**src/rtl/fios_mem_pkg.sv**
```systemverilog
// Shared types and address map for the FIOS memory-side controller.
package fios_mem_pkg;

    typedef enum logic [2:0] {
        StIdle,
        StRdIssue,
        StRdDrain,
        StWr,
        StDone,
        StRelease
    } mem_state_e;

    localparam logic [1:0] OP_A = 2'd0;
    localparam logic [1:0] OP_B = 2'd1;
    localparam logic [1:0] OP_M = 2'd2;

    // A sits at base 0; the others follow back to back.
    function automatic int unsigned base_b(input int unsigned n);
        return n;
    endfunction

    function automatic int unsigned base_m(input int unsigned n);
        return 2 * n;
    endfunction

    function automatic int unsigned base_res(input int unsigned n);
        return 3 * n;
    endfunction

endpackage

```
**src/rtl/fios_rd_delay.sv**
```systemverilog
// RD_LAT-deep shift register that tags each issued BRAM read with its operand
// select and word index so they line up with the returning read data.
module fios_rd_delay #(
    parameter int unsigned RD_LAT = 2,
    parameter int unsigned IDX_W  = 3
) (
    input  logic             clock_i,
    input  logic             reset_i,
    input  logic             flush_i,
    input  logic             valid_i,
    input  logic [1:0]       sel_i,
    input  logic [IDX_W-1:0] idx_i,
    output logic             valid_o,
    output logic [1:0]       sel_o,
    output logic [IDX_W-1:0] idx_o,
    output logic             pending_o
);

    logic             vld_q [RD_LAT];
    logic [1:0]       sel_q [RD_LAT];
    logic [IDX_W-1:0] idx_q [RD_LAT];

    always_ff @(posedge clock_i) begin
        if (reset_i || flush_i) begin
            for (int i = 0; i < int'(RD_LAT); i++) begin
                vld_q[i] <= 1'b0;
                sel_q[i] <= '0;
                idx_q[i] <= '0;
            end
        end else begin
            vld_q[0] <= valid_i;
            sel_q[0] <= sel_i;
            idx_q[0] <= idx_i;
            for (int i = 1; i < int'(RD_LAT); i++) begin
                vld_q[i] <= vld_q[i-1];
                sel_q[i] <= sel_q[i-1];
                idx_q[i] <= idx_q[i-1];
            end
        end
    end

    assign valid_o = vld_q[RD_LAT-1];
    assign sel_o   = sel_q[RD_LAT-1];
    assign idx_o   = idx_q[RD_LAT-1];

    // Reads still in flight behind the head; the line empties next cycle when clear.
    always_comb begin
        pending_o = 1'b0;
        for (int i = 0; i + 1 < int'(RD_LAT); i++) begin
            pending_o = pending_o | vld_q[i];
        end
    end

endmodule

```
**src/rtl/fios_mem_ctrl.sv**
```systemverilog
// FIOS memory-side responder: loads A/B/M from BRAM into the core, stores results back.
// Optional mid-transfer abort on a dropped request is enabled by FIOS_MEM_ABORT_EN.
module fios_mem_ctrl
    import fios_mem_pkg::*;
#(
    parameter int unsigned WORD_W    = 32,
    parameter int unsigned NUM_WORDS = 8,
    parameter int unsigned ADDR_W    = 10,
    parameter int unsigned RD_LAT    = 2
) (
    input  logic                         clock_i,
    input  logic                         reset_i,
    input  logic                         mem_start_i,
    input  logic                         load_store_i,
    output logic                         load_done_o,
    output logic                         store_done_o,
    output logic                         bram_en_o,
    output logic                         bram_we_o,
    output logic [ADDR_W-1:0]            bram_addr_o,
    output logic [WORD_W-1:0]            bram_wdata_o,
    input  logic [WORD_W-1:0]            bram_rdata_i,
    output logic                         op_valid_o,
    output logic [1:0]                   op_sel_o,
    output logic [$clog2(NUM_WORDS)-1:0] op_idx_o,
    output logic [WORD_W-1:0]            op_data_o,
    output logic [$clog2(NUM_WORDS)-1:0] res_addr_o,
    input  logic [WORD_W-1:0]            res_data_i
`ifdef FIOS_MEM_ABORT_EN
    ,
    output logic                         abort_o
`endif
);

    localparam int unsigned       IDX_W   = $clog2(NUM_WORDS);
    localparam logic [ADDR_W-1:0] RdLast  = ADDR_W'(base_res(NUM_WORDS) - 1);
    localparam logic [ADDR_W-1:0] WrBase  = ADDR_W'(base_res(NUM_WORDS));
    localparam logic [ADDR_W-1:0] WrLast  = ADDR_W'(NUM_WORDS);
    localparam logic [ADDR_W-1:0] ResLast = ADDR_W'(NUM_WORDS - 1);
    localparam logic [IDX_W-1:0]  IdxLast = IDX_W'(NUM_WORDS - 1);

    mem_state_e        state_q;
    logic              is_store_q;
    logic [ADDR_W-1:0] cnt_q;
    logic [1:0]        sel_q;
    logic [IDX_W-1:0]  idx_q;

    logic              abort_req;
    logic              rd_pending;
    logic              head_valid;
    logic [1:0]        head_sel;
    logic [IDX_W-1:0]  head_idx;

`ifdef FIOS_MEM_ABORT_EN
    assign abort_req = !mem_start_i && (state_q inside {StRdIssue, StRdDrain, StWr});
`else
    assign abort_req = 1'b0;
`endif

    always_ff @(posedge clock_i) begin
        if (reset_i) begin
            state_q      <= StIdle;
            is_store_q   <= 1'b0;
            cnt_q        <= '0;
            sel_q        <= OP_A;
            idx_q        <= '0;
            load_done_o  <= 1'b0;
            store_done_o <= 1'b0;
            bram_en_o    <= 1'b0;
            bram_we_o    <= 1'b0;
            bram_addr_o  <= '0;
            res_addr_o   <= '0;
`ifdef FIOS_MEM_ABORT_EN
            abort_o      <= 1'b0;
`endif
        end else if (abort_req) begin
            state_q     <= StIdle;
            bram_en_o   <= 1'b0;
            bram_we_o   <= 1'b0;
            bram_addr_o <= '0;
            res_addr_o  <= '0;
`ifdef FIOS_MEM_ABORT_EN
            abort_o     <= 1'b1;
`endif
        end else begin
            load_done_o  <= 1'b0;
            store_done_o <= 1'b0;
            unique case (state_q)
                StIdle: begin
                    if (mem_start_i) begin
                        is_store_q <= load_store_i;
                        cnt_q      <= '0;
                        sel_q      <= OP_A;
                        idx_q      <= '0;
                        res_addr_o <= '0;
                        if (load_store_i) begin
                            state_q <= StWr;
                        end else begin
                            state_q     <= StRdIssue;
                            bram_en_o   <= 1'b1;
                            bram_we_o   <= 1'b0;
                            bram_addr_o <= '0;
                        end
                    end
                end
                StRdIssue: begin
                    if (cnt_q == RdLast) begin
                        state_q     <= StRdDrain;
                        bram_en_o   <= 1'b0;
                        bram_addr_o <= '0;
                    end else begin
                        cnt_q       <= cnt_q + ADDR_W'(1);
                        bram_addr_o <= cnt_q + ADDR_W'(1);
                        if (idx_q == IdxLast) begin
                            idx_q <= '0;
                            sel_q <= sel_q + 2'd1;
                        end else begin
                            idx_q <= idx_q + IDX_W'(1);
                        end
                    end
                end
                StRdDrain: begin
                    if (!rd_pending) begin
                        state_q      <= StDone;
                        load_done_o  <= !is_store_q;
                        store_done_o <= is_store_q;
                    end
                end
                StWr: begin
                    // Result word cnt_q-1 is on res_data_i while its write is on the port.
                    if (cnt_q == WrLast) begin
                        state_q      <= StDone;
                        bram_en_o    <= 1'b0;
                        bram_we_o    <= 1'b0;
                        bram_addr_o  <= '0;
                        load_done_o  <= !is_store_q;
                        store_done_o <= is_store_q;
                    end else begin
                        cnt_q       <= cnt_q + ADDR_W'(1);
                        res_addr_o  <= (cnt_q < ResLast) ? IDX_W'(cnt_q + ADDR_W'(1)) : '0;
                        bram_en_o   <= 1'b1;
                        bram_we_o   <= 1'b1;
                        bram_addr_o <= WrBase + cnt_q;
                    end
                end
                StDone: begin
                    state_q <= StRelease;
                end
                StRelease: begin
                    if (!mem_start_i) begin
                        state_q <= StIdle;
                    end
                end
                default: state_q <= StIdle;
            endcase
        end
    end

    fios_rd_delay #(
        .RD_LAT (RD_LAT),
        .IDX_W  (IDX_W)
    ) u_rd_delay (
        .clock_i   (clock_i),
        .reset_i   (reset_i),
        .flush_i   (abort_req),
        .valid_i   (bram_en_o & ~bram_we_o),
        .sel_i     (sel_q),
        .idx_i     (idx_q),
        .valid_o   (head_valid),
        .sel_o     (head_sel),
        .idx_o     (head_idx),
        .pending_o (rd_pending)
    );

    assign op_valid_o   = head_valid;
    assign op_sel_o     = head_valid ? head_sel : '0;
    assign op_idx_o     = head_valid ? head_idx : '0;
    assign op_data_o    = head_valid ? bram_rdata_i : '0;
    assign bram_wdata_o = bram_we_o ? res_data_i : '0;

endmodule

```
**config.mk**
```make
export PLATFORM = asap7
export DESIGN_NAME = fios_mem_ctrl
export DESIGN_NICKNAME = d
export VERILOG_FILES = /design/src/rtl/fios_mem_pkg.sv /design/src/rtl/fios_rd_delay.sv /design/src/rtl/fios_mem_ctrl.sv
export SDC_FILE = /design/constraint.sdc
export NUM_CORES = 1
export LEC_CHECK = 0
export ABC_AREA = 1
export BUFFER_PORTS_ARGS = -buffer_cell BUFx3_ASAP7_75t_R
export CAP_MARGIN = 20
export CORE_UTILIZATION = 54
export CORNER = BC
export CTS_CLUSTER_SIZE = 14
export DETAILED_ROUTE_END_ITERATION = 16
export PLACE_DENSITY_LB_ADDON = 0.05
export SLEW_MARGIN = 15
export SYNTH_ARGS = -nofsm -noshare
export SYNTH_HDL_FRONTEND = slang
export SYNTH_SLANG_ARGS = --single-unit
```
**constraint.sdc**
```tcl
# times in ps, capacitances in fF
create_clock -name clock_i -period 420 [get_ports clock_i]
set_clock_uncertainty 5 [all_clocks]
set_input_delay 63 -clock clock_i [delete_from_list [all_inputs] [get_ports clock_i]]
set_output_delay 63 -clock clock_i [all_outputs]
set_load 5 [all_outputs]
```
# Word-level counts from Yosys, hierarchy flattened
# Memories as Yosys holds them, arrays and structs flattened.
# Index checks and enable logic that the tools add are counted.
totals:
  reg_bits: 36
  latch_bits: 0
  ram_bits: 12
  mem_bits_ro: 0
  input_bits: 68
  output_inout_bits: 87
  mem_count: 3
mem_list:
  columns: ["memory", "words", "width", "rd", "rd_ports_with_merged_regs", "write_ports", "line_no", "text"]
  rows:
  - ["u_rd_delay.idx_q", 2, 3, 2, 0, 2, "fios_rd_delay.sv:21", "logic [IDX_W-1:0] idx_q [RD_LAT];"]
  - ["u_rd_delay.sel_q", 2, 2, 2, 0, 2, "fios_rd_delay.sv:20", "logic [1:0] sel_q [RD_LAT];"]
  - ["u_rd_delay.vld_q", 2, 1, 2, 0, 2, "fios_rd_delay.sv:19", "logic vld_q [RD_LAT];"]
classes:
  n_addsub: 4
  multipliers: 0
  div: 0
  order_cmp: 1
  eq_ne: 17
  n_shift: 0
  muxes: 54
  n_bitwise: 8
  reduce_logical: 14
op_table:
  columns: ["operator", "n"]
  rows:
  - ["$mux 10", 7]
  - ["$mux 32", 2]
  - ["$pmux 10 s3", 2]
  - ["$mux 3", 13]
  - ["$ne 2x2->1 const B", 9]
  - ["$pmux 3 s6", 1]
  - ["$mux 1", 15]
  - ["$mux 2", 7]
  - ["$pmux 3 s2", 2]
  - ["$reduce_and 3->1", 4]
  - ["$reduce_and 4->1", 3]
  - ["$add 10x1->10 const B", 1]
  - ["$add 5x10->10 const A", 1]
  - ["$eq 10x4->1 const B", 1]
  - ["$eq 10x5->1 const B", 1]
  - ["$lt 10x3->1 const B", 1]
  - ["$eq 3x3->1 const B", 3]
  - ["$eq 3x2->1 const B", 2]
  - ["$or 1x1->1", 6]
  - ["$pmux 1 s2", 3]
  - ["$reduce_and 5->1", 1]
  - ["$pmux 2 s2", 1]
  - ["$reduce_bool 2->1", 2]
  - ["$add 3x1->3 const B", 1]
  - ["other kinds (9)", 9]

# Longest topological paths before layout
# Gate-level depths: netlist of the first run.
depth:
  word_depth: 4
  depth_mapped: 9
  mapped_depth_nobuf: 8

# By module
# A second synthesis of the first run with hierarchy kept.
hier_totals:
  hier_cells: 436
  hier_area_um2: 52.211
modules_own_cells:
  columns: ["mod", "n_inst", "cells_per_inst", "area_each_um2", "seq_area_each_um2"]
  rows:
  - ["fios_mem_ctrl", 1, 390, 43.696, 10.498]
  - ["fios_rd_delay", 1, 46, 8.515, 3.499]

# Worst setup path after synthesis of the first run
# OpenSTA, ideal clock, no wires.
synth_path:
  kind: "register to output"
  start: "memory u_rd_delay.vld_q[1][0] (netlist: u_rd_delay.vld_q[0][1])"
  end: "output op_data_o[22]"
  arrival_time_ps: 125.2
  required_ps: 352.0
  path_slack_ps: 226.8
  stages_incl_launch_ff: 5
  cell_sequence: "DFFHQNx1 -> BUFx2 -> INVx1 -> BUFx2 -> AND2x2"
synth_lines:
  columns: ["item", "line_no", "text"]
  rows:
  - ["from (decl)", "fios_rd_delay.sv:19", null]
  - ["to (decl)", "fios_mem_ctrl.sv:25", "output logic [WORD_W-1:0] op_data_o,"]

==> out/metrics.cfg, run 1 <==
[placement]
detailedPlacementHpwl_um = 879
buffer_ports.inserted = 154
detailedPlace.worstSlack_ps = 149
dpl-instance-area_um2 = 61.1
place.gp.congestion = 0.557

[clock_tree]
cts-buffers-inserted = 5
post-cts-setup-buffers = 0
cts_h_tree_lvls = 2
clk_path_buf_depth = 2
clock_sinks = 48
cells_resized_by_post_cts_repair = 0
worst_skew_late_latency_ps = 43
cts_tree = built
ctsRootBufferMaster = BUFx2_ASAP7_75t_R
cts-hold-fix-buffers = 0
cts.clk_slew.worst_paths_ps = 35

[detailed_routing]
wl_final_um = 1050
postRouteAntennaNets = 0
drt-pass1-iter-count = 3
remaining_drc_errors = 0
detail_route.vias_per_cell = 5.93
drt-wirelength-per-cell_um = 1.70
detailedRoute.firstIterationViolations = 74
via_count = 3650

[synthesis]
synth_sequential_area_ratio_pct = 29.5
postSynthCellCount = 407
synth-main-ff-cell = DFFHQNx1_ASAP7_75t_R
synth_warnings = 1
synthArstFlopShare_pct = 0
post_synth.cell_area_avg_um2 = 0.117
yosys.cell_types.count = 29
yosys_register_bits = 48
postSynthNetCount = 475
syn_area_um2 = 47.5

[global_route]
grt_pass1_wl_um = 1630
gr-usage-all-layers_pct = 9.83
grt_max_degree = 35
grt_pass1_vias = 3416
globalRoute.totalOverflow = 0

[layout]
areaGrowthSynthToFinish_pct = 30.2
multi_input_area_um2 = 29.4
num-nets-final = 615
most_common_library_cell_in_the_layout_ignoring_fill_and_taps = BUFx3_ASAP7_75t_R
post_route_cell_area_um2 = 61.8
finalCoreUtilization_pct = 72.1
area.sequential_um2 = 14.0
fillCellCount = 493
antenna_cells = 0
layout.cells.most_common_list = 154 x BUFx3_ASAP7_75t_R, 76 x AND2x2_ASAP7_75t_R, 48 x NOR2x1_ASAP7_75t_R, 48 x DFFHQNx1_ASAP7_75t_R, 43 x INVx1_ASAP7_75t_R
proportion_of_layout_cells_with_a_drive_suffix_above_1_pct = 50.0

[timing]
layout_min_cycle_time_ps = 297
final.setup.worst_slack_ps = 123
hold_viol = 0
grt_setup_unrepaired = false
timing.fmax_ghz = 3.37
holdWs_ps = 27.5
timing.final.setup_violations = 0
final.period_utilization_pct = 70.7
drv_slew = 0
worst-slew-pin-transition_ps = 151
worst_slew_margin_rel_pct = 52.9
final.setup.tns_ps = 0

[critical_path]
worst-r2r-cell-count = 6
worst_setup_path_endpoint = op_data_o[31]
arrival_time_of_data_at_the_critical_path_endpoint_ps = 229
critPathLaunch = u_rd_delay.vld_q[0][1]
r2r-start = state_q[0]
end_kind = output pin
startpoint_types = flip-flop
critical_path_peak_fanout = 33
regToRegEndpoint = bram_en_o
r2r_setup_slack_ps = 168
setup.worst_path.class = flip-flop to output pin
cp.required_ps = 352

[power_and_ir_drop]
power_frac_clock_pct = 10.2
power.density_cell_area_mw_per_mm2 = 13600
p_sw_share_pct = 46.6
p_int_uw = 448
vdd_ir_drop_max_mv = 4.13
power_frac_seq_pct = 32.6
p_comb_share_pct = 57.2
static_leakage_nw = 43.0
p_switching_uw = 391

[floorplanning]
pin_count = 155
initial_core_util_pct = 55.3
placement_rows = 34
floorplan.die.height_um = 11.4
die_x_um = 11.4
design.core.area_um2 = 85.8
full_die_area_um2 = 129

[min_path]
worstHoldPathType = flip-flop to flip-flop

[outcome]
status = finished clean

[job]
number_of_max_cap_violations = 0

cell usage after synthesis, types with 3 or more instances:
| master | count | area, µm² |
|---|---|---|
| INVx1_ASAP7_75t_R | 43 | 1.88 |
| AND3x1_ASAP7_75t_R | 8 | 0.700 |
| NAND2x2_ASAP7_75t_R | 4 | 0.583 |
| AND2x2_ASAP7_75t_R | 76 | 6.65 |
| BUFx3_ASAP7_75t_R | 6 | 0.525 |
| OR4x1_ASAP7_75t_R | 3 | 0.306 |
| NAND3x1_ASAP7_75t_R | 9 | 1.44 |
| DFFHQNx1_ASAP7_75t_R | 48 | 14.0 |
| NAND2x1_ASAP7_75t_R | 40 | 3.50 |
| OAI21x1_ASAP7_75t_R | 33 | 3.85 |
| AO21x1_ASAP7_75t_R | 3 | 0.262 |
| XOR2x2_ASAP7_75t_R | 7 | 1.12 |
| NOR2x1_ASAP7_75t_R | 48 | 4.20 |
| AOI21x1_ASAP7_75t_R | 34 | 3.97 |
| OA21x2_ASAP7_75t_R | 12 | 1.22 |
| INVx2_ASAP7_75t_R | 3 | 0.175 |
| BUFx2_ASAP7_75t_R | 13 | 0.948 |
kinds of logic (layout without fill, tap and decap cells):
kind of cell | after synthesis | count (layout) | synth area share [%]
xor+xnor | 7 | 7 | 2.37
flops | 48 | 48 | 29.5
buf+inv | 70 | 211 | 8.63
compound gates | 85 | 85 | 20.4
simple gates | 197 | 197 | 39.1
layout make-up:
| type | instances | share of cell area (%) |
|---|---|---|
| well taps | 68 | 3.21 |
| inverters | 49 | 3.78 |
| flip-flops and latches | 48 | 22.7 |
| repair buffers | 154 | 21.8 |
| clock inverters | 3 | 0.448 |
| multi-input cells | 289 | 47.5 |
| clock buffers | 5 | 0.590 |
critical path, cell delays in order, from the launching register on:
cell and delay (ps):
DFFHQNx1_ASAP7_75t_R 62, INVx1_ASAP7_75t_R 65, AND2x2_ASAP7_75t_R 36, BUFx3_ASAP7_75t_R 17
power groups by stage:
stage	clock network, mW	logic [mW]	registers (mW)
after global routing	0.0907	0.500	0.276
final	0.0857	0.480	0.273
after floorplan	0	0.407	0.264
after global placement	0	0.479	0.280
after detailed placement	0	0.482	0.281
after CTS	0.0866	0.483	0.273
state kept, by name (all words and copies together), names as in the netlist:
signal and cells:
bram_addr_o 10, cnt_q 10, u_rd_delay.idx_q 6, u_rd_delay.sel_q 4, idx_q 3, res_addr_o 3
state_q 3, sel_q 2, u_rd_delay.vld_q 2, bram_en_o 1, bram_we_o 1, is_store_q 1
load_done_o 1, store_done_o 1
worst min path at each step:
stage | from | end | cells past startpoint
after CTS | u_rd_delay.idx_q[0][2] | u_rd_delay.idx_q[0][5] | 1
final | u_rd_delay.idx_q[0][2] | u_rd_delay.idx_q[0][5] | 1
after global placement | u_rd_delay.idx_q[0][1] | u_rd_delay.idx_q[0][4] | 1
after global routing | u_rd_delay.idx_q[0][2] | u_rd_delay.idx_q[0][5] | 1
after detailed placement | u_rd_delay.idx_q[0][0] | u_rd_delay.idx_q[0][3] | 1
after floorplan | u_rd_delay.idx_q[0][0] | u_rd_delay.idx_q[0][3] | 1
metrics by stage:
step / cells / total power [mW]
detailed placement: 608 / 0.763
global placement: 608 / 0.758
CTS: 616 / 0.843
floorplan: 407 / 0.672
finish: 616 / 0.839
global route: 616 / 0.866
per-layer routing:
metal | up-vias | GRT usage (%) | routed length, µm
M7 | - | 0 | 0
M3 | 240 | 18.6 | 457
M4 | 74 | 3.35 | 148
M6 | 0 | 0 | 0
M1 | 1547 | - | -
M2 | 1789 | 22.9 | 386
M5 | 0 | 3.18 | 55
Power figures use the tool's default switching activity.
==> inputs of run 2 (changes only) <==
--- a/config.mk
+++ b/config.mk
@@ -8,7 +8,7 @@
 export ABC_AREA = 1
 export BUFFER_PORTS_ARGS = -buffer_cell BUFx3_ASAP7_75t_R
 export CAP_MARGIN = 20
-export CORE_UTILIZATION = 54
+export CORE_UTILIZATION = 45
 export CORNER = BC
 export CTS_CLUSTER_SIZE = 14
 export DETAILED_ROUTE_END_ITERATION = 16
==> constraint.sdc (replaced) <==
# times in ps, capacitances in fF
create_clock -name clock_i -period 265 [get_ports clock_i]
set_clock_uncertainty 5 [all_clocks]
set_input_delay 39.75 -clock clock_i [delete_from_list [all_inputs] [get_ports clock_i]]
set_output_delay 39.75 -clock clock_i [all_outputs]
set_load 5 [all_outputs]
==> run 2 against run 1 <==
Effect of this change:
- worst hold slack worse by 18 ps
- die area up 16%
- clock power up 58%
- clock-buffer cell count unchanged
- non-clock buffer count up 6
- combinational power up 62%
- power up 60%
- sequential power up 56%
- via count up 0.79%
- sequential share of layout area down 0.25 points
- critical endpoint is now op_data_o[26]
- highest routed layer unchanged
==> out/metrics.cfg, run 2 (synthesized netlist as in run 1, its figures left out) <==
[timing]
worst-slew-pin-transition_ps = 131  ; -20.4 ps
timing.final.setup_violations = 0  ; unchanged
holdWs_ps = 9.80  ; -17.7 ps
worst_slew_margin_rel_pct = 59.2  ; +6.4 points
grt_setup_unrepaired = false
final.setup.tns_ps = 0  ; unchanged
hold_viol = 0  ; unchanged
timing.fmax_ghz = 4.24
drv_slew = 0  ; unchanged
final.setup.worst_slack_ps = 29.4  ; -93.8 ps
final.period_utilization_pct = 88.9
layout_min_cycle_time_ps = 236

[critical_path]
end_kind = output pin
critPathMostFrequentCell = BUFx3_ASAP7_75t_R
startpoint_types = flip-flop
worst_path_largest_cell_delay_ps = 61  ; -5 ps
arrival_time_of_data_at_the_critical_path_endpoint_ps = 191  ; -38 ps
critical-path-top-delay-family = flip-flops
cp.required_ps = 220  ; -132 ps
cpMaxStageDelayCell = DFFHQNx1_ASAP7_75t_R
worstPathCellList = INVx1 > BUFx3 > AND2x2 > BUFx3
setup.worst_path.class = flip-flop to output pin
cp_buf_inv_count = 3  ; +1
critical_path_peak_fanout = 33  ; unchanged

[floorplanning]
initial_core_util_pct = 46.5  ; -8.8 points
placement_rows = 37  ; +8.8%
pin_count = 155  ; unchanged
design.core.area_um2 = 102  ; +19%
floorplan.die.height_um = 12.3  ; +7.9%
die_x_um = 12.3  ; +7.9%
full_die_area_um2 = 151  ; +16%

[power_and_ir_drop]
p_sw_share_pct = 46.6  ; +0.053 points
vdd_ir_drop_max_mv = 5.88  ; +42%
total_power_mw = 1.34  ; +60%
power_frac_clock_pct = 10.1  ; about the same
static_leakage_nw = 43.5  ; +1.2%
p_comb_share_pct = 58.0  ; +0.8 points
p_switching_uw = 624  ; +60%
power.density_cell_area_mw_per_mm2 = 21400  ; +58%
power_frac_seq_pct = 31.9  ; -0.7 points
p_int_uw = 714  ; +59%

[clock_tree]
cts-buffers-inserted = 5  ; unchanged
clk_path_buf_depth = 2  ; unchanged
ctsRootBufferMaster = BUFx2_ASAP7_75t_R
cts-hold-fix-buffers = 0  ; unchanged
cells_resized_by_post_cts_repair = 0  ; unchanged
post-cts-setup-buffers = 0  ; unchanged
clock_sinks = 48  ; unchanged
cts.clk_slew.worst_paths_ps = 35  ; about the same
cts_tree = built
cts_h_tree_lvls = 2  ; unchanged
worst_skew_late_latency_ps = 44  ; about the same

[global_route]
globalRoute.totalOverflow = 0  ; unchanged
grt_pass1_vias = 3566  ; +4.4%
grt_max_degree = 34  ; -2.9%
gr-usage-all-layers_pct = 8.65  ; -1.2 points
grt_pass1_wl_um = 1710  ; +4.9%

[outcome]
status = finished clean

[placement]
buffer_ports.inserted = 154  ; unchanged
place.gp.congestion = 0.575  ; +3.3%
detailedPlace.worstSlack_ps = 52.9  ; -96.1 ps
detailedPlacementHpwl_um = 897  ; +2.1%

[detailed_routing]
drt-wirelength-per-cell_um = 1.68  ; -1.2%
postRouteAntennaNets = 0  ; unchanged
detail_route.vias_per_cell = 5.86  ; -1.1%
remaining_drc_errors = 0  ; unchanged
via_count = 3679  ; +0.79%
wl_final_um = 1060  ; +0.76%
drt-pass1-iter-count = 3  ; unchanged
detailedRoute.firstIterationViolations = 29  ; -61%

[layout]
layout.cells.most_common_list = 160 x BUFx3_ASAP7_75t_R, 76 x AND2x2_ASAP7_75t_R, 48 x NOR2x1_ASAP7_75t_R, 48 x DFFHQNx1_ASAP7_75t_R, 43 x INVx1_ASAP7_75t_R
most_common_library_cell_in_the_layout_ignoring_fill_and_taps = BUFx3_ASAP7_75t_R
proportion_of_layout_cells_with_a_drive_suffix_above_1_pct = 50.5  ; +0.54 points
antenna_cells = 0  ; unchanged
areaGrowthSynthToFinish_pct = 31.7
num-nets-final = 621  ; +0.98%
reg_top3 = bram_addr_o x10, cnt_q x10, u_rd_delay.idx_q x6

[min_path]
worstHoldPathType = input port to flip-flop

[job]
number_of_max_cap_violations = 0  ; unchanged

run 2: cell types whose count changed in the layout (fill, tap and decap cells not counted):
cell	previous run	this run
BUFx3_ASAP7_75t_R	154	160
run 2: power groups by stage:
| stage | registers [mW] | logic, mW | clock network, mW |
|---|---|---|---|
| final | 0.427 | 0.776 | 0.135 |
| after global routing | 0.432 | 0.810 | 0.147 |
| after CTS | 0.428 | 0.780 | 0.138 |
| after detailed placement | 0.440 | 0.779 | 0 |
| after global placement | 0.440 | 0.775 | 0 |
| after floorplan | 0.419 | 0.646 | 0 |
run 2: through the flow:
step                      instance area, µm²  utilization, %  std cells
final                                   62.5            61.3        628
after global routing                    62.5            61.3        628
after CTS                               62.5            61.3        628
after detailed placement                61.8            60.7        620
after global placement                  61.8            60.7        620
after floorplan                         47.5               -        407
run 2: path summary, 6_finish.rpt:
check	start	slack, ps	cells after the start	to
hold reg to reg	u_rd_delay.idx_q[0][2]	30	1	u_rd_delay.idx_q[0][5]
setup / recovery	u_rd_delay.vld_q[0][1]	29	4	op_data_o[26]
hold / removal	load_store_i	10	2	is_store_q
setup reg to reg	state_q[1]	47	6	idx_q[2]
run 2: layout make-up:
type | instances | area [µm²]
sequential | 48 | 14.0
inverter | 49 | 2.33
clock inverter | 3 | 0.277
clock buffer | 5 | 0.365
timing repair buffer | 160 | 14.0
fill | 601 | 39.5
multi-input combinational | 289 | 29.4
tap | 74 | 2.16
run 2: metal layers:
metal / wire length, µm / vias up / global-route usage, %
M1: - / 1559 / -
M2: 390 / 1840 / 19.8
M3: 457 / 218 / 16.5
M4: 147 / 62 / 3.30
M5: 60 / 0 / 2.78
M6: 0 / 0 / 0
M7: 0 / - / 0
==> inputs of run 3 (changes only) <==
--- a/config.mk
+++ b/config.mk
@@ -8,8 +8,9 @@
 export ABC_AREA = 1
 export BUFFER_PORTS_ARGS = -buffer_cell BUFx3_ASAP7_75t_R
 export CAP_MARGIN = 20
-export CORE_UTILIZATION = 45
+export CORE_UTILIZATION = 46
 export CORNER = BC
+export CTS_BUF_LIST = BUFx2_ASAP7_75t_R BUFx4_ASAP7_75t_R BUFx8_ASAP7_75t_R
 export CTS_CLUSTER_SIZE = 14
 export DETAILED_ROUTE_END_ITERATION = 16
 export PLACE_DENSITY_LB_ADDON = 0.05
==> run 3 against run 2 <==
Effect of this change:
- maximum frequency barely moved
- sequential power barely moved
- flip-flop and latch count did not move
- worst hold slack improved by 0.14 ps
- final area barely moved
- critical path depth did not move
- combinational power fell by 0.5%
- first-iteration DRC count rose by 120%
- global-route usage fell by 0.33 points
- utilization rose by 0.60 points
- critical path type unchanged
- critical endpoint is now op_data_o[27]
- highest routed layer unchanged
==> out/metrics.cfg, run 3 (synthesized netlist as in run 1, its figures left out) <==
[outcome]
status = finished clean

[detailed_routing]
m3WireLength_um = 495  ; +8.3%
postRouteAntennaNets = 0  ; unchanged
detail_route.vias_per_cell = 5.87  ; +0.24%
drt-pass1-iter-count = 3  ; unchanged
route.m4.wl_um = 69  ; -53%
remaining_drc_errors = 0  ; unchanged
wirelength_m2_um = 338  ; -13%
via_count = 3688  ; +0.24%
detailedRoute.firstIterationViolations = 64  ; +120%
drt-wirelength-per-cell_um = 1.61  ; -4.5%
wl_final_um = 1010  ; -4.5%

[clock_tree]
cts-buffers-inserted = 5  ; unchanged
worst_skew_late_latency_ps = 44  ; about the same
cts.clk_slew.worst_paths_ps = 35  ; about the same
ctsRootBufferMaster = BUFx2_ASAP7_75t_R
post-cts-setup-buffers = 0  ; unchanged
cts_tree = built
cts-hold-fix-buffers = 0  ; unchanged
clk_path_buf_depth = 2  ; unchanged
clock_sinks = 48  ; unchanged
cells_resized_by_post_cts_repair = 0  ; unchanged
cts_h_tree_lvls = 2  ; unchanged

[layout]
areaGrowthSynthToFinish_pct = 31.6  ; about the same
num-nets-final = 621  ; unchanged
area.sequential_um2 = 14.0  ; unchanged
fin_cells = 628  ; unchanged
proportion_of_layout_cells_with_a_drive_suffix_above_1_pct = 50.5  ; unchanged
reg_top3 = bram_addr_o x10, cnt_q x10, u_rd_delay.idx_q x6
multi_input_area_um2 = 29.4  ; unchanged
most_common_library_cell_in_the_layout_ignoring_fill_and_taps = BUFx3_ASAP7_75t_R
fillCellCount = 599  ; -0.33%
layout.cells.most_common_list = 160 x BUFx3_ASAP7_75t_R, 76 x AND2x2_ASAP7_75t_R, 48 x NOR2x1_ASAP7_75t_R, 48 x DFFHQNx1_ASAP7_75t_R, 43 x INVx1_ASAP7_75t_R
antenna_cells = 0  ; unchanged
post_route_cell_area_um2 = 62.4  ; about the same

[global_route]
gr-usage-all-layers_pct = 8.32  ; -0.33 points
grt_pass1_vias = 3417  ; -4.2%
globalRoute.totalOverflow = 0  ; unchanged
grt_max_degree = 35  ; +2.9%
grt_pass1_wl_um = 1610  ; -5.7%

[min_path]
worstHoldPathType = input port to flip-flop

[placement]
buffer_ports.inserted = 154  ; unchanged
detailedPlace.worstSlack_ps = 54.0  ; +1.14 ps
dpl-instance-area_um2 = 61.8  ; unchanged
place.gp.congestion = 0.571  ; -0.78%
placedCellCount = 620  ; unchanged
detailedPlacementHpwl_um = 873  ; -2.7%

[critical_path]
cp.required_ps = 220  ; about the same
arrival_time_of_data_at_the_critical_path_endpoint_ps = 191  ; about the same
startpoint_types = flip-flop
setup.worst_path.class = flip-flop to output pin
end_kind = output pin
critical_path_peak_fanout = 33  ; unchanged

[power_and_ir_drop]
power_frac_seq_pct = 32.3  ; +0.4 points
static_leakage_nw = 43.5  ; -0.15%
p_sw_share_pct = 46.3  ; -0.35 points
p_comb_share_pct = 58.3  ; +0.3 points
power_frac_clock_pct = 9.4  ; -0.7 points
p_switching_uw = 613  ; -1.8%
vdd_ir_drop_max_mv = 5.70  ; -3.0%
p_int_uw = 711  ; -0.45%
power.density_cell_area_mw_per_mm2 = 21200  ; -1.0%

[timing]
timing.final.setup_violations = 0  ; unchanged
worst-slew-pin-transition_ps = 130  ; -0.708 ps
final.setup.tns_ps = 0  ; unchanged
layout_min_cycle_time_ps = 236  ; +0.0541 ps
final.period_utilization_pct = 88.9  ; about the same
final.setup.worst_slack_ps = 29.4  ; -0.0541 ps
worst_slew_margin_rel_pct = 59.4  ; +0.22 points
timing.fmax_ghz = 4.24  ; about the same
hold_viol = 0  ; unchanged
grt_setup_unrepaired = false
drv_slew = 0  ; unchanged

[floorplanning]
die_x_um = 12.2  ; -0.91%
pin_count = 155  ; unchanged
placement_rows = 37  ; unchanged
full_die_area_um2 = 148  ; -1.8%
floorplan.die.height_um = 12.2  ; -0.91%
design.core.area_um2 = 101  ; -1.1%
initial_core_util_pct = 47.0  ; +0.50 points

[job]
number_of_max_cap_violations = 0  ; unchanged

## run 3: cell types whose count changed in the layout (fill, tap and decap cells not counted)
| cell | previous run | this run |
|---|---|---|
| INVx5_ASAP7_75t_R | 4 | 2 |
| INVx2_ASAP7_75t_R | 3 | 4 |
| INVx4_ASAP7_75t_R | 0 | 1 |
## run 3: routing by layer
metal | vias to the layer above | share of wire [%] | track usage (%)
M1 | 1559 | - | -
M2 | 1783 | 33 | 16.2
M3 | 218 | 49 | 17.3
M4 | 128 | 6.8 | 2.36
M5 | 0 | 10 | 4.84
M6 | 0 | 0 | 0
M7 | - | 0 | 0
## run 3: critical path, cell delays in order (launching register included)
cell,delay [ps]
DFFHQNx1_ASAP7_75t_R,60
INVx1_ASAP7_75t_R,10
BUFx3_ASAP7_75t_R,29
AND2x2_ASAP7_75t_R,25
BUFx3_ASAP7_75t_R,16
## run 3: final timing paths
path	from	endpoint	slack, ps	depth (start not counted)
max reg2reg	state_q[1]	cnt_q[3]	48	7
min	load_store_i	is_store_q	10	2
max	u_rd_delay.vld_q[0][1]	op_data_o[27]	29	4
min reg2reg	u_rd_delay.sel_q[0][0]	u_rd_delay.sel_q[0][2]	29	1
## run 3: power groups by stage
| stage | clock (mW) | combinational (mW) | sequential (mW) |
|---|---|---|---|
| after floorplan | 0 | 0.646 | 0.419 |
| after global placement | 0 | 0.773 | 0.439 |
| after detailed placement | 0 | 0.776 | 0.440 |
| after CTS | 0.128 | 0.777 | 0.428 |
| after global routing | 0.134 | 0.806 | 0.432 |
| final | 0.125 | 0.772 | 0.428 |
## run 3: metrics by stage
stage	hold WS [ps]	util [%]	total power, mW
floorplan	27.8	-	1.06
global placement	27.9	61.3	1.21
detailed placement	28.1	61.3	1.22
finish	9.94	61.9	1.32
global route	7.94	61.9	1.37
CTS	9.27	61.9	1.33
## run 3: final cells by class
| type | count | area share (%) |
|---|---|---|
| Multi-Input combinational cell | 289 | 47.0 |
| Sequential cell | 48 | 22.4 |
| Timing Repair Buffer | 160 | 22.4 |
| Inverter | 49 | 3.74 |
| Tap cell | 74 | 3.46 |
| Clock buffer | 5 | 0.584 |
| Clock inverter | 3 | 0.350 |
